`config.mk`:
```
export PLATFORM = ihp-sg13g2
export DESIGN_NAME = ex_branch_ctrl
export DESIGN_NICKNAME = d
export VERILOG_FILES = /design/src/rtl/pipe_pkg.sv /design/src/rtl/branch_cmp.sv /design/src/rtl/ex_branch_ctrl.sv
export SDC_FILE = /design/constraint.sdc
export NUM_CORES = 1
export LEC_CHECK = 0
export ABC_AREA = 1
export BUFFER_PORTS_ARGS = -buffer_cell sg13g2_buf_2
export CAP_MARGIN = 20
export CORE_MARGIN = 20
export CORE_UTILIZATION = 57
export CTS_CLUSTER_DIAMETER = 150
export DETAILED_ROUTE_END_ITERATION = 10
export GPL_TIMING_DRIVEN = 0
export PLACE_DENSITY = 0.9
export SLEW_MARGIN = 40
export SYNTH_ARGS = -nofsm -noshare
export SYNTH_HDL_FRONTEND = slang
export SYNTH_HIERARCHICAL = 1
export SYNTH_SLANG_ARGS = --single-unit
```
`constraint.sdc`:
```
create_clock -name clk -period 6.9 [get_ports clk]
set_input_delay 1.38 -clock clk [delete_from_list [all_inputs] [get_ports clk]]
set_output_delay 1.38 -clock clk [all_outputs]
set_load 0.01 [all_outputs]
```
`src/rtl/pipe_pkg.sv`:
```
// Shared pipeline definitions: instruction-type codes, branch funct3 encodings
// and the EX branch-control FSM state type.
package pipe_pkg;

  localparam logic [4:0] TYPE_NOP    = 5'd0;
  localparam logic [4:0] TYPE_BRANCH = 5'd4;
  localparam logic [4:0] TYPE_JAL    = 5'd5;
  localparam logic [4:0] TYPE_JALR   = 5'd6;

  localparam logic [2:0] F3_BEQ  = 3'b000;
  localparam logic [2:0] F3_BNE  = 3'b001;
  localparam logic [2:0] F3_BLT  = 3'b100;
  localparam logic [2:0] F3_BGE  = 3'b101;
  localparam logic [2:0] F3_BLTU = 3'b110;
  localparam logic [2:0] F3_BGEU = 3'b111;

  typedef enum logic {
    IDLE   = 1'b0,
    SHADOW = 1'b1
  } state_e;

endpackage

```
`src/rtl/branch_cmp.sv`:
```
// Conditional-branch comparator: funct3 plus two operands to a taken bit.
// Unrecognised funct3 encodings resolve as not-taken.
module branch_cmp
  import pipe_pkg::*;
(
  input  logic [2:0]  funct3_i,
  input  logic [31:0] a_i,
  input  logic [31:0] b_i,
  output logic        taken_o
);

  logic eq;
  logic lt_s;
  logic lt_u;

  always_comb begin
    eq      = (a_i == b_i);
    lt_s    = ($signed(a_i) < $signed(b_i));
    lt_u    = (a_i < b_i);
    taken_o = 1'b0;
    case (funct3_i)
      F3_BEQ:  taken_o = eq;
      F3_BNE:  taken_o = !eq;
      F3_BLT:  taken_o = lt_s;
      F3_BGE:  taken_o = !lt_s;
      F3_BLTU: taken_o = lt_u;
      F3_BGEU: taken_o = !lt_u;
      default: taken_o = 1'b0;
    endcase
  end

endmodule

```
`src/rtl/ex_branch_ctrl.sv`:
```
// EX-stage branch resolution: registered redirect to fetch, kill shadow that
// squashes wrong-path instructions, and saturating branch statistics.
module ex_branch_ctrl
  import pipe_pkg::*;
#(
  parameter int unsigned KILL_CYCLES = 2,
  parameter int unsigned CNT_W       = 32
) (
  input  logic             clk,
  input  logic             rst,
  input  logic [31:0]      ex_pc,
  input  logic [31:0]      inst_in,
  input  logic [31:0]      operand_a_val,
  input  logic [31:0]      operand_b_val,
  input  logic [31:0]      immx_data,
  input  logic [4:0]       inst_type,
  output logic             branch_kill_flag,
  output logic             redirect_valid,
  output logic [31:0]      redirect_pc,
  output logic             target_misaligned,
  output logic [CNT_W-1:0] branch_count,
  output logic [CNT_W-1:0] taken_count,
  output state_e           fsm_state
);

  localparam logic [3:0]       SHADOW_INIT = 4'(KILL_CYCLES - 1);
  localparam logic [CNT_W-1:0] CNT_ONE     = {{(CNT_W-1){1'b0}}, 1'b1};

  state_e           state_q, state_d;
  logic [3:0]       shadow_cnt_q, shadow_cnt_d;
  logic             kill_q, kill_d;
  logic             redir_valid_q, redir_valid_d;
  logic [31:0]      redir_pc_q, redir_pc_d;
  logic             misal_q, misal_d;
  logic [CNT_W-1:0] branch_cnt_q, branch_cnt_d;
  logic [CNT_W-1:0] taken_cnt_q, taken_cnt_d;

  logic        is_branch, is_jal, is_jalr;
  logic        cmp_taken, taken;
  logic [31:0] pc_target, jalr_sum, target;
  logic        unused_inst_bits;

  assign unused_inst_bits = ^{inst_in[31:15], inst_in[11:0], jalr_sum[0]};

  branch_cmp u_branch_cmp (
    .funct3_i (inst_in[14:12]),
    .a_i      (operand_a_val),
    .b_i      (operand_b_val),
    .taken_o  (cmp_taken)
  );

  // Operand-dependent terms are ANDed with known type decodes, so a no-op
  // type keeps X operands from reaching taken.
  always_comb begin
    is_branch = (inst_type == TYPE_BRANCH);
    is_jal    = (inst_type == TYPE_JAL);
    is_jalr   = (inst_type == TYPE_JALR);
    pc_target = ex_pc + immx_data;
    jalr_sum  = operand_a_val + immx_data;
    target    = is_jalr ? {jalr_sum[31:1], 1'b0} : pc_target;
    taken     = is_jal | is_jalr | (is_branch & cmp_taken);
  end

  always_comb begin
    state_d       = state_q;
    shadow_cnt_d  = shadow_cnt_q;
    kill_d        = 1'b0;
    redir_valid_d = 1'b0;
    redir_pc_d    = redir_pc_q;
    misal_d       = 1'b0;
    branch_cnt_d  = branch_cnt_q;
    taken_cnt_d   = taken_cnt_q;
    case (state_q)
      IDLE: begin
        if (is_branch && !(&branch_cnt_q)) begin
          branch_cnt_d = branch_cnt_q + CNT_ONE;
        end
        if (taken) begin
          if (target[1:0] == 2'b00) begin
            state_d       = SHADOW;
            shadow_cnt_d  = SHADOW_INIT;
            kill_d        = 1'b1;
            redir_valid_d = 1'b1;
            redir_pc_d    = target;
            if (!(&taken_cnt_q)) begin
              taken_cnt_d = taken_cnt_q + CNT_ONE;
            end
          end else begin
            misal_d = 1'b1;
          end
        end
      end
      SHADOW: begin
        // Nothing from the EX inputs is consulted while the shadow runs.
        if (shadow_cnt_q == 4'd0) begin
          state_d = IDLE;
        end else begin
          shadow_cnt_d = shadow_cnt_q - 4'd1;
          kill_d       = 1'b1;
        end
      end
      default: state_d = IDLE;
    endcase
  end

  always_ff @(posedge clk) begin
    if (rst) begin
      state_q       <= IDLE;
      shadow_cnt_q  <= 4'd0;
      kill_q        <= 1'b0;
      redir_valid_q <= 1'b0;
      redir_pc_q    <= 32'd0;
      misal_q       <= 1'b0;
      branch_cnt_q  <= '0;
      taken_cnt_q   <= '0;
    end else begin
      state_q       <= state_d;
      shadow_cnt_q  <= shadow_cnt_d;
      kill_q        <= kill_d;
      redir_valid_q <= redir_valid_d;
      redir_pc_q    <= redir_pc_d;
      misal_q       <= misal_d;
      branch_cnt_q  <= branch_cnt_d;
      taken_cnt_q   <= taken_cnt_d;
    end
  end

  assign branch_kill_flag  = kill_q;
  assign redirect_valid    = redir_valid_q;
  assign redirect_pc       = redir_pc_q;
  assign target_misaligned = misal_q;
  assign branch_count      = branch_cnt_q;
  assign taken_count       = taken_cnt_q;
  assign fsm_state         = state_q;

endmodule

```
`ihp-sg13g2_excerpts/config.mk`:
```
# From ihp-sg13g2/config.mk (excerpt)
# The design's config.mk overrides what is set with ?=.
export DONT_USE_CELLS += \
sg13g2_lgcp_1 \
sg13g2_sighold \
sg13g2_slgcp_1 \
sg13g2_dfrbp_2
export MIN_ROUTING_LAYER    ?= Metal2
export MAX_ROUTING_LAYER    ?= Metal5
```
`ihp-sg13g2_excerpts/tech.lef`:
```
# From ihp-sg13g2/lef/sg13g2_tech.lef (excerpt)
LAYER Metal1
  TYPE ROUTING ;
  DIRECTION HORIZONTAL ;
  PITCH 0.42 ;
  WIDTH 0.16 ;
END Metal1
LAYER Metal2
  TYPE ROUTING ;
  DIRECTION VERTICAL ;
  PITCH 0.48 ;
  WIDTH 0.20 ;
END Metal2
LAYER Metal3
  TYPE ROUTING ;
  DIRECTION HORIZONTAL ;
  PITCH 0.42 ;
  WIDTH 0.20 ;
END Metal3
LAYER Metal4
  TYPE ROUTING ;
  DIRECTION VERTICAL ;
  PITCH 0.48 ;
  WIDTH 0.20 ;
END Metal4
LAYER Metal5
  TYPE ROUTING ;
  DIRECTION HORIZONTAL ;
  PITCH 0.42 ;
  WIDTH 0.20 ;
END Metal5
# From ihp-sg13g2/lef/sg13g2_stdcell.lef (excerpt)
SITE CoreSite
  CLASS CORE ;
  SIZE 0.48 BY 3.78 ;
END CoreSite
```
`ihp-sg13g2_excerpts/setRC.tcl`:
```
# From ihp-sg13g2/setRC.tcl (excerpt)
# kohm/um and pF/um, for estimates until the routed wires are extracted.
set_layer_rc -layer Metal2 -resistance 2.53519E-03 -capacitance 1.69121E-04
set_layer_rc -layer Metal3 -resistance 1.54329E-03 -capacitance 1.82832E-04
set_layer_rc -layer Metal4 -resistance 6.31424E-04 -capacitance 1.66454E-04
set_layer_rc -layer Metal5 -resistance 6.84051E-04 -capacitance 8.57431E-05
set_wire_rc -signal -resistance 2.07259E-03 -capacitance 1.73072E-04
set_wire_rc -clock -resistance 2.48603E-03 -capacitance 1.44812E-04
```
`ihp-sg13g2_excerpts/cells.lib`:
```
/* An excerpt, not the whole library; the values are those that the flow read. It holds, for a
   selection of cell families, the type with the most total area after synthesis of the first run.
   It also covers part of the worst setup path after layout of the first run. Delay tables are given
   for some arcs of that path, cut to the rows and columns near its slews and loads. Everything else
   is left out. */
/* ihp-sg13g2/lib/sg13g2_stdcell_typ_1p20V_25C.lib */
library (sg13g2_stdcell_typ_1p20V_25C) {
  delay_model : table_lookup;
  capacitive_load_unit (1,pf);
  leakage_power_unit : "1pW";
  time_unit : "1ns";
  voltage_unit : "1V";
  nom_temperature : 25;
  nom_voltage : 1.2;
  operating_conditions (sg13g2_stdcell_typ_1p20V_25C) {
    process : 1;
    temperature : 25;
    voltage : 1.2;
  }
  lu_table_template (TIMING_DELAY_7x7ds1) {
    variable_1 : input_net_transition;
    variable_2 : total_output_net_capacitance;
  }
  cell (sg13g2_a21oi_1) {
    area : 9.072;
    pin (Y) {
      direction : "output";
      function : "!((A1*A2)+B1)";
      timing () {
        related_pin : "A2";
        timing_sense : negative_unate;
        timing_type : combinational;
        cell_rise (TIMING_DELAY_7x7ds1) {
          index_1 ("0.0186, 0.0966");
          index_2 ("0.001, 0.0234");
          values ( \
            "0.0549455, 0.186451", \
            "0.0831245, 0.219637" \
          );
        }
      }
    }
    pin (A1) {
      direction : "input";
      capacitance : 0.00301392;
    }
    pin (A2) {
      direction : "input";
      capacitance : 0.00304949;
    }
    pin (B1) {
      direction : "input";
      capacitance : 0.00287829;
    }
  }
  cell (sg13g2_buf_2) {
    area : 9.072;
    pin (X) {
      direction : "output";
      function : "A";
      timing () {
        related_pin : "A";
        timing_sense : positive_unate;
        timing_type : combinational;
        cell_rise (TIMING_DELAY_7x7ds1) {
          index_1 ("0.0186, 0.0966");
          index_2 ("0.001, 0.0468");
          values ( \
            "0.0560683, 0.126202", \
            "0.0935084, 0.164723" \
          );
        }
      }
    }
    pin (A) {
      direction : "input";
      capacitance : 0.00261926;
    }
  }
  cell (sg13g2_dfrbpq_1) {
    area : 48.9888;
    cell_leakage_power : 510.516;
    pin (Q) {
      direction : "output";
      function : "IQ";
    }
    pin (CLK) {
      direction : "input";
      capacitance : 0.00276968;
    }
    pin (D) {
      direction : "input";
      capacitance : 0.00141962;
    }
    pin (RESET_B) {
      direction : "input";
      capacitance : 0.00508666;
    }
    ff (IQ,IQN) {
      clear : "RESET_B'";
      clocked_on : "CLK";
      next_state : "D";
    }
  }
  cell (sg13g2_inv_1) {
    area : 5.4432;
    cell_leakage_power : 63.0032;
    pin (Y) {
      direction : "output";
      function : "!(A)";
    }
    pin (A) {
      direction : "input";
      capacitance : 0.00286745;
    }
  }
  cell (sg13g2_nand2_1) {
    area : 7.2576;
    cell_leakage_power : 81.2456;
    pin (Y) {
      direction : "output";
      function : "!(A*B)";
    }
    pin (A) {
      direction : "input";
      capacitance : 0.00288593;
    }
    pin (B) {
      direction : "input";
      capacitance : 0.00297812;
    }
  }
  cell (sg13g2_nand3_1) {
    area : 9.072;
    pin (Y) {
      direction : "output";
      function : "!(A*B*C)";
      timing () {
        related_pin : "A";
        timing_sense : negative_unate;
        timing_type : combinational;
        cell_fall (TIMING_DELAY_7x7ds1) {
          index_1 ("0.0186, 0.0966");
          index_2 ("0.001, 0.0234");
          values ( \
            "0.0439296, 0.180243", \
            "0.0694206, 0.217081" \
          );
        }
      }
    }
    pin (A) {
      direction : "input";
      capacitance : 0.00287977;
    }
    pin (B) {
      direction : "input";
      capacitance : 0.00300949;
    }
    pin (C) {
      direction : "input";
      capacitance : 0.00297917;
    }
  }
  cell (sg13g2_o21ai_1) {
    area : 9.072;
    pin (Y) {
      direction : "output";
      function : "!((A1+A2)*B1)";
      timing () {
        related_pin : "A1";
        timing_sense : negative_unate;
        timing_type : combinational;
        cell_rise (TIMING_DELAY_7x7ds1) {
          index_1 ("0.0186, 0.0966");
          index_2 ("0.001, 0.0234");
          values ( \
            "0.0668415, 0.223627", \
            "0.0953483, 0.256032" \
          );
        }
      }
    }
    pin (A1) {
      direction : "input";
      capacitance : 0.00337155;
    }
    pin (A2) {
      direction : "input";
      capacitance : 0.0033406;
    }
    pin (B1) {
      direction : "input";
      capacitance : 0.00320963;
    }
  }
}
```
**Use of the excerpt's cells after synthesis of the first run**

Cells by type:

| library cell | number | area (µm²) |
|---|---|---|
| dfrbpq_1 | 103 | 5045.8 |
| nand2_1 | 295 | 2141.0 |
| inv_1 | 217 | 1181.2 |
| a21oi_1 | 116 | 1052.4 |
| nand3_1 | 84 | 762.0 |
| o21ai_1 | 62 | 562.5 |
| buf_2 | 3 | 27.2 |
| other types (29) | 512 | 4760.8 |
| all cells | 1392 | 15532.9 |

**Slew, load and delay along the final worst setup path of the first run**

With extracted wires. A load is pins plus wire; the timer also models wire resistance, so a delay can differ from the table's value at that load.

- Path kind: input to register
- Arrival at the input port: 1.3800 ns

Arcs:

| library cell | pins | transitions | wire delay to the input (ns) | slew at the input (ns) | fanout | load capacitance (pF) | cell delay (ns) | output arrival (ns) |
|---|---|---|---|---|---|---|---|---|
| buf_2 | A to X | rise to rise | 0.0000 | 0.0001 | 3 | 0.0176 | 0.0725 | 1.4526 |
| nand2_2 | B to Y | rise to fall | 0.0001 | 0.0453 | 2 | 0.0078 | 0.0570 | 1.5097 |
| o21ai_1 | A1 to Y | fall to rise | 0.0001 | 0.0365 | 2 | 0.0135 | 0.1613 | 1.6711 |
| nand2_2 | A to Y | rise to fall | 0.0002 | 0.1624 | 3 | 0.0154 | 0.1033 | 1.7745 |
| nand2_2 | A to Y | fall to rise | 0.0002 | 0.0780 | 2 | 0.0112 | 0.0535 | 1.8282 |
| nand2_2 | A to Y | rise to fall | 0.0001 | 0.0438 | 2 | 0.0129 | 0.0623 | 1.8906 |
| nand2_2 | A to Y | fall to rise | 0.0001 | 0.0523 | 2 | 0.0090 | 0.0418 | 1.9325 |
| nand2_1 | A to Y | rise to fall | 0.0000 | 0.0336 | 2 | 0.0101 | 0.0743 | 2.0069 |
| nand2_2 | A to Y | fall to rise | 0.0001 | 0.0702 | 2 | 0.0080 | 0.0452 | 2.0522 |
| nand3b_1 | B to Y | rise to fall | 0.0001 | 0.0426 | 2 | 0.0152 | 0.1514 | 2.2037 |
| nand2b_2 | B to Y | fall to rise | 0.0003 | 0.1469 | 2 | 0.0092 | 0.0635 | 2.2675 |
| nand3b_1 | B to Y | rise to fall | 0.0001 | 0.0502 | 2 | 0.0130 | 0.1408 | 2.4083 |
| [13 not listed] | n/a | n/a | n/a | n/a | n/a | n/a | n/a | n/a |
| nand3_1 | A to Y | rise to fall | 0.0002 | 0.0508 | 2 | 0.0088 | 0.1033 | 3.7537 |
| nand2_1 | A to Y | fall to rise | 0.0001 | 0.0963 | 2 | 0.0084 | 0.0717 | 3.8255 |
| nand3_1 | A to Y | rise to fall | 0.0001 | 0.0560 | 2 | 0.0115 | 0.1224 | 3.9479 |
| nand2_2 | A to Y | fall to rise | 0.0001 | 0.1177 | 2 | 0.0091 | 0.0586 | 4.0066 |
| nand3_1 | A to Y | rise to fall | 0.0001 | 0.0456 | 2 | 0.0100 | 0.1092 | 4.1159 |
| nand2b_2 | B to Y | fall to rise | 0.0001 | 0.1053 | 2 | 0.0082 | 0.0544 | 4.1704 |
| nand3_1 | A to Y | rise to fall | 0.0001 | 0.0421 | 2 | 0.0092 | 0.1030 | 4.2734 |
| nand2_1 | A to Y | fall to rise | 0.0001 | 0.0991 | 2 | 0.0072 | 0.0678 | 4.3413 |
| nand2_1 | A to Y | rise to fall | 0.0000 | 0.0523 | 1 | 0.0051 | 0.0586 | 4.4000 |
| nand2_1 | A to Y | fall to rise | 0.0000 | 0.0454 | 1 | 0.0050 | 0.0425 | 4.4426 |
| nand3_1 | A to Y | rise to fall | 0.0000 | 0.0345 | 1 | 0.0037 | 0.0656 | 4.5082 |
| a21oi_1 | A2 to Y | fall to rise | 0.0000 | 0.0724 | 1 | 0.0043 | 0.0942 | 4.6024 |

- Arrival: 4.6025 ns
- Data required time: 7.0652 ns
- Slack: 2.4627 ns

==> run summary, run 1 <==
The flow ran to the end, but the final reports show violations. The checks that failed: max-fanout violations. The sequential element share of the synthesized area came out at 0.325.

The path class of the tightest hold or removal check is register to register. The number of warnings printed during yosys synthesis is 4. Counting along the longest clock path gives a buffer depth of 2. The worst setup path is captured at a register. The max-fanout violation count is 1. The post-synthesis cell type count came out at 36. The CTS buffer count is 17. The number of global-route vias before repair was 9489. The I/O pin count came out at 267. From left edge to right edge, the die measures roughly 210 microns. The global-route wire length before repair came out at 59400 microns. After detailed placement, the total cell area comes to between 15000 and 20000 sq um. The DRC violations left came out at 0. The commonest cells after synthesis are sg13g2_nand2_1, sg13g2_inv_1, sg13g2_nor2_1. The number of nets still failing antenna checks after routing came out at 0. The portion of synthesized cell area occupied by the leading cell type came out at 0.325. The post-cts sizing count came out at 0.

The synthesized flop and latch total came out at 103. The growth of design area from synthesis to finish is 24.9%. The required time at the worst-slack endpoint is ~7 ns. The clock period minus worst slack is 4.44 ns. After detailed routing, the total wire length is 38600 microns.

After synthesis, the cell types taking the most area are sg13g2_dfrbpq_1, sg13g2_nand2_1, sg13g2_inv_1. At the end of the flow, the number of nets in the layout was 1941. The cell type contributing the most total cell area after synthesis is sg13g2_dfrbpq_1. The number of port buffers came out at 236. The number of vias per cell is between 5 and 6. The initial cell density of the core is 0.594. The type of the worst setup path is input port to register. The power density relative to cell area came out at 81.3 nW/um^2.

The largest net degree at the start of global routing is 17. The number of hold buffers added after CTS was 0. The leading cell type by number of instances after synthesis is sg13g2_nand2_1.

The delay of the slowest cell on the worst path came out at 0.16 ns. The average routed wire per standard cell came out at 21.7 microns. The core region is 26100 sq um. The worst setup path is launched from an input port.

The relative max-transition margin is 0.870. The vertical die dimension came out at 205 microns. The synthesized area is 15500 sq um. The maximum fanout along the worst path is 3. The slowest stage of the critical path is the sg13g2_o21ai_1 cell.

Data on the critical path arrives at its endpoint at 4.60 ns. The clock tree synthesis step divided the H-tree into 4 levels. The floorplan die area is 42100 sq um. The number of violations of the max-capacitance limit is 0. The leakage power came out at 514 nW. The number of well taps is 0. The highest achievable clock rate is ~0.23 GHz. CTS placed an instance of sg13g2_buf_8 at the clock tree root.

The post-synthesis area per instance is 11.2 sq um. The count of vias placed by the detailed router came out at 9691. The number of standard-cell rows in the floorplan is 42.

At the end of routability-driven placement, the weighted congestion stood at 0.572. The length of routed wiring on Metal2 came out at 19500 microns. The detailed-routed wire length on Metal4 came out at roughly 2400 microns. The cell count after synthesis came out at approximately 1400. Setup repair after global routing left no endpoint under its margin. After clock tree synthesis, the setup repair step added 0 buffers. The share of the cycle needed by the critical path after routing came out at 0.643.

The worst voltage drop across the vdd grid is 1570 uV. After clock tree synthesis, the clock-pin slew on the worst setup and hold paths is 0.03 ns. Of the cells placed in the final design, the portion with a size suffix greater than 1 is 0.188. The wire-length estimate of the detail-placed layout is 32500 microns. The clock latency reported for the late side of the worst-skew pair is 0.30 ns. The repair_antennas step left the layout with diodes totalling 0. The max-slew violation total from the final report is 0. The initial antenna violation count is 0.

In this run, the number of DRC markers left after iteration 0 of detailed routing was just over 400. The final worst clock skew came out at ~0.016 ns. The routed length on Metal3 came out at 16700 microns.

Setup violations remaining at the end of the flow were counted as 0. The post-route setup TNS is 0 ns. The commonest register cell after synthesis is sg13g2_dfrbpq_1.

The first-pass detailed-route iteration total is 4. The transition time at the pin with the least slew margin came out at ~0.33 ns. The clock sink total came out at 103. In the global route stage, overall resource usage came out at 0.120.

The design area is approximately 19000 sq um. The final hold violation count is 0. The leftover overflow at the end of global routing came out at 0. The TritonCTS clock tree is built.
==> worst max-delay path, delay by kind of cell <==
kind | cells | cell delay (ns)
buffers and inverters | 1 | 0.07
AND/OR/NAND/NOR | 34 | 2.86
AO/OA/AOI/OAI | 2 | 0.25
==> final timing paths <==
kind / start / endpoint / slack (ns) / cells past startpoint
worst max-delay path: immx_data[0] / redirect_pc[30] / 2.46 / 37
worst max register to register: branch_count[1] / branch_count[6] / 3.50 / 25
worst min-delay path: redirect_pc[1] / redirect_pc[1] / 0.28 / 1
worst min register to register: redirect_pc[1] / redirect_pc[1] / 0.28 / 1
==> state kept, by name, indices dropped and copies added (netlist names) <==
signal and cells:
branch_kill_flag 1, branch_count 32, taken_count 32, shadow_cnt_q 4
target_misaligned 1, redirect_pc 32, redirect_valid 1
==> stage by stage <==
step / hold slack (ns) / utilization / power [W] / setup WS [ns] / std cells
4_1_cts: 0.282 / 0.742 / 0.00158 / 2.54 / 1781
3_3_place_gp: 0.265 / 0.704 / 0.00103 / 2.37 / 1730
6_report: 0.281 / 0.742 / 0.00158 / 2.46 / 1781
3_5_place_dp: 0.273 / 0.711 / 0.00104 / 2.24 / 1755
5_1_grt: 0.297 / 0.742 / 0.00163 / 2.07 / 1781
2_1_floorplan: 0.270 / - / 0.000971 / 2.91 / 1494
==> cells in the final DEF (no fill, tap or decap), types with 4 or more instances in the layout <==
cell	count
sg13g2_nand2_1	295
sg13g2_buf_2	239
sg13g2_inv_1	226
sg13g2_nor2_1	160
sg13g2_a21oi_1	116
sg13g2_dfrbpq_1	103
sg13g2_tiehi	103
sg13g2_nand3_1	84
sg13g2_nor3_1	81
sg13g2_nand2b_1	64
sg13g2_o21ai_1	62
sg13g2_buf_1	47
sg13g2_nand2_2	44
sg13g2_nor2b_1	37
sg13g2_nand3b_1	25
sg13g2_buf_16	16
sg13g2_nand4_1	8
sg13g2_xor2_1	8
sg13g2_nor2_2	7
sg13g2_nand2b_2	7
sg13g2_nor2b_2	5
sg13g2_and2_1	5
sg13g2_a22oi_1	5
sg13g2_and3_1	4
sg13g2_xnor2_1	4
==> cell families (layout without fill, tap and decap cells) <==
logic type,count (synthesis),after routing,share of synthesized area
DFF,103,103,0.325
and+or+nand+nor,837,837,0.456
xor gates and xnor gates,12,12,0.0112
other,1,103,0.000467
AOI/OAI and AO/OA,189,189,0.113
buffers and inverters,250,537,0.0943
==> routing by layer <==
layer	global-route usage	share of wire	vias to the layer above
Metal5	0	0	-
Metal4	0.0132	0.062	0
Metal3	0.189	0.43	307
Metal2	0.292	0.51	4223
Metal1	-	-	5161
==> report_power, final <==
group	switching (W)	internal [W]
Combinational	0.000136	0.0000895
Clock	0.000186	0.000351
Sequential	0.00000144	0.000813
==> area by class of cell <==
cell class	count	area, sq um
multi-input cells	1038	9020
fillers	1348	6740
flip-flops and latches	103	5050
repair buffers	261	2320
inverters	222	1220
clock buffers	17	749
tie cells	103	748
plain buffers	28	240
clock inverters	9	49.0
Power figures use the tool's default switching activity.
==> run 2, diff against run 1 <==
CORE_UTILIZATION = 50   (was 57)
PLACE_DENSITY = 0.84   (was 0.9)
clock period = 3.8 ns   (was 6.9 ns; I/O delays follow)
==> run 2 against run 1 <==
  * Hold slack better by 0.0098 ns
  * Clock power is 82% higher
  * The flow finishes with violations (max-fanout violations, negative setup slack)
  * Highest routed layer unchanged
  * Setup slack worse by 2.6 ns
==> run summary, run 2 (synthesis gave the netlist of run 1 again) <==
The flow ran to the end, but the final reports show violations. The final reports fail on max-fanout violations, negative setup slack. The number of well taps came out at 0 (unchanged). The delay of the slowest cell on the worst path came to 0.17 ns (about the same). The number of global-route vias before repair came out at 9514 (+0.26%). The critical path in this run is classified as input port to register. Setup repair after global routing could not meet its margin everywhere.

For this run, the top clock speed supported by timing is 0.252 GHz. The total stage count of the critical path was 43 (+16%). The iteration-0 DRC count of the detailed router was 662 (+60%). The tightest min-delay check is of the register to register type. The cts-stage hold buffer count was 0 (unchanged). In this run the worst setup path terminates at redirect_pc[16].

The global-route wire length before repair is 60400 microns (+1.7%). The register-to-register setup slack came out at 0.52 ns (-2.98 ns). The clock latency reported for the late side of the worst-skew pair came out at 0.31 ns (about the same). The number of fill cells in the layout came to 1627 (+21%).

The number of vias per cell is 5.45 (+0.11%). The worst setup slack after layout is -0.165 ns (-2.63 ns). The maximum fanout along the worst path came out at 3 (unchanged). CTS placed an instance of sg13g2_buf_8 at the clock tree root. The design area is 20200 sq um (+4.4%). The overall track demand over capacity in global routing is 0.110 (-0.0104). The transition time at the pin with the least slew margin was 0.385 ns (+0.0578 ns).

The maximum count of clock buffers along a single path is 2 (unchanged). The share of the core filled with cells came out at 0.678 (-0.0644). The leftover overflow at the end of global routing came out at 0 (unchanged). The leakage power is 704 nW (+37%). STA classifies the critical path endpoint as a register. Leaving out fill and tap cells, the most frequent cell in the layout is sg13g2_nand2_1. In the layout the commonest cells are sg13g2_nand2_1, sg13g2_buf_2, sg13g2_inv_1, sg13g2_nor2_1, sg13g2_buf_1.

The worst voltage drop across the vdd grid is 6300 uV (+300%). The startpoint identified for the worst register-to-register timing path is taken_count[0]. The I/O pin count is 267 (unchanged). The final weighted congestion in routability-driven placement is 0.590 (+3.1%).

The endpoint arrival time on the critical path is 4.14 ns (-0.46 ns). The clock sink total came to 103 (unchanged). The count of vias placed by the detailed router is 10197 (+5.2%). The final worst clock skew is 0.0156 ns (-0.0000795 ns).

STA classifies the critical path startpoint as an input port. The core area came to 29900 sq um (+14%). The first-pass detailed-route iteration total came out at 5 (+1). The count of final setup violators is 2 (+2). The number of nets still failing antenna checks after routing is 0 (unchanged).

The share of post-route cells with drive strength above 1 is 0.191 (+0.00317). The growth of design area from synthesis to finish came out at 30.4%. The final hold violation count is 0 (unchanged). The share of the cycle needed by the critical path after routing came out at 1.04. The required time at the worst-slack endpoint came out at 3.98 ns (-3.09 ns). The initial cell density of the core is 0.520 (-0.0745).

The count of buffering cells on the critical path with inverters included is 22 (+21). The TritonCTS clock tree is built. The clock period minus worst slack came out at approximately 4.0 ns. The number of violations of the max-capacitance limit came out at 0 (unchanged).

The HPWL after detailed placement came out at 33100 microns (+1.9%). The CTS buffer count is 17 (unchanged). The relative max-transition margin came to 0.846 (-0.0231). The number of levels in the clock H-tree is 4 (unchanged). The net count reported at finish came out at 2032 (+4.7%). The largest net degree at the start of global routing came to 17 (unchanged). The number of port buffers came out at 236 (unchanged).

The cell area after placement came out at 18600 sq um (unchanged). The max-fanout violation count is 1 (unchanged). The average routed wire per standard cell is 21.9 microns (+1.1%). In this run the worst setup path begins at ex_pc[0]. The depth of the worst register-to-register path came to 30 (+20%). The count of inserted antenna diode cells came to 0 (unchanged). The DRC violations left is 0 (unchanged). The initial antenna violation count came to 0 (unchanged). The floorplan die area came out at 46800 sq um (+11%).

The max-slew violation total from the final report came out at 0 (unchanged). The number of standard-cell rows in the floorplan was 45 (+7.1%). The vertical die dimension was 216 microns (+5.4%). In this run the critical register-to-register path is captured at taken_count[12]. The slowest stage of the critical path belongs to the cell sg13g2_o21ai_1. The most numerous cell type found on the critical path is sg13g2_buf_1. The clock slew seen by the registers of the worst setup and hold paths came to 0.03 ns (about the same). On the critical path the largest part of the delay comes from simple AND/OR/NAND/NOR gates.

The total length of routed wires is 41000 microns (+6.3%). The power density relative to cell area is 144 nW/um^2 (+77%). The horizontal die dimension came out at 216 microns (+5.4%).
## run 2: cell count changes in the layout (fill, tap and decap cells not counted), moves of 2 or more
cell,change
sg13g2_buf_16,+2
sg13g2_nor3_1,-2
sg13g2_buf_1,+85
sg13g2_nand2_1,-6
sg13g2_a21oi_1,-7
sg13g2_buf_8,+2
sg13g2_a21oi_2,+7
sg13g2_buf_2,+2
sg13g2_nand2_2,+6
sg13g2_nor3_2,+2
## run 2: metal layers
metal	wire length (microns)	GRT usage	vias up
Metal3	17900	0.178	381
Metal1	-	-	5326
Metal5	0	0	-
Metal2	20700	0.266	4490
Metal4	2450	0.00542	0
## run 2: per-stage QoR
stage / power, W / TNS (ns) / hold WS (ns) / worst slack [ns] / instances
after global placement: 0.00188 / -0.429 / 0.265 / -0.145 / 1730
final: 0.00292 / -0.245 / 0.290 / -0.165 / 1872
after floorplan: 0.00176 / 0 / 0.270 / 0.426 / 1494
after global routing: 0.00304 / -1.49 / 0.301 / -0.355 / 1872
after detailed placement: 0.00189 / -0.837 / 0.281 / -0.228 / 1755
after CTS: 0.00288 / 0 / 0.291 / 0.0895 / 1781
## run 2: timing repair
action	CTS	global route
setup buffers	0	102
resized for setup	0	27
setup endpoints to repair	0	9
## run 2: final cells by class
| type | instances | area [sq um] | area share |
|---|---|---|---|
| multi-input combinational | 1038 | 9100 | 0.449 |
| sequential | 103 | 5050 | 0.249 |
| timing repair buffer | 352 | 3100 | 0.153 |
| inverter | 222 | 1220 | 0.0605 |
| clock buffer | 17 | 749 | 0.0370 |
| tie | 103 | 748 | 0.0369 |
| buffer | 28 | 240 | 0.0118 |
| clock inverter | 9 | 49.0 | 0.00242 |
## run 2: report_power, final
part | internal, W | total (W) | switching, W
clock network | 0.000638 | 0.000980 | 0.000341
registers | 0.00148 | 0.00148 | 0.00000272
logic | 0.000193 | 0.000460 | 0.000266
total | 0.00231 | 0.00292 | 0.000610
## run 2: worst min path at each step
stage / start / end / slack [ns] / cells after the start
5_1_grt: redirect_pc[1] / redirect_pc[1] / 0.30 / 1
3_3_place_gp: redirect_pc[1] / redirect_pc[1] / 0.26 / 1
2_1_floorplan: shadow_cnt_q[3] / shadow_cnt_q[3] / 0.27 / 2
6_report: redirect_pc[1] / redirect_pc[1] / 0.29 / 1
3_5_place_dp: redirect_pc[1] / redirect_pc[1] / 0.28 / 1
4_1_cts: redirect_pc[1] / redirect_pc[1] / 0.29 / 1
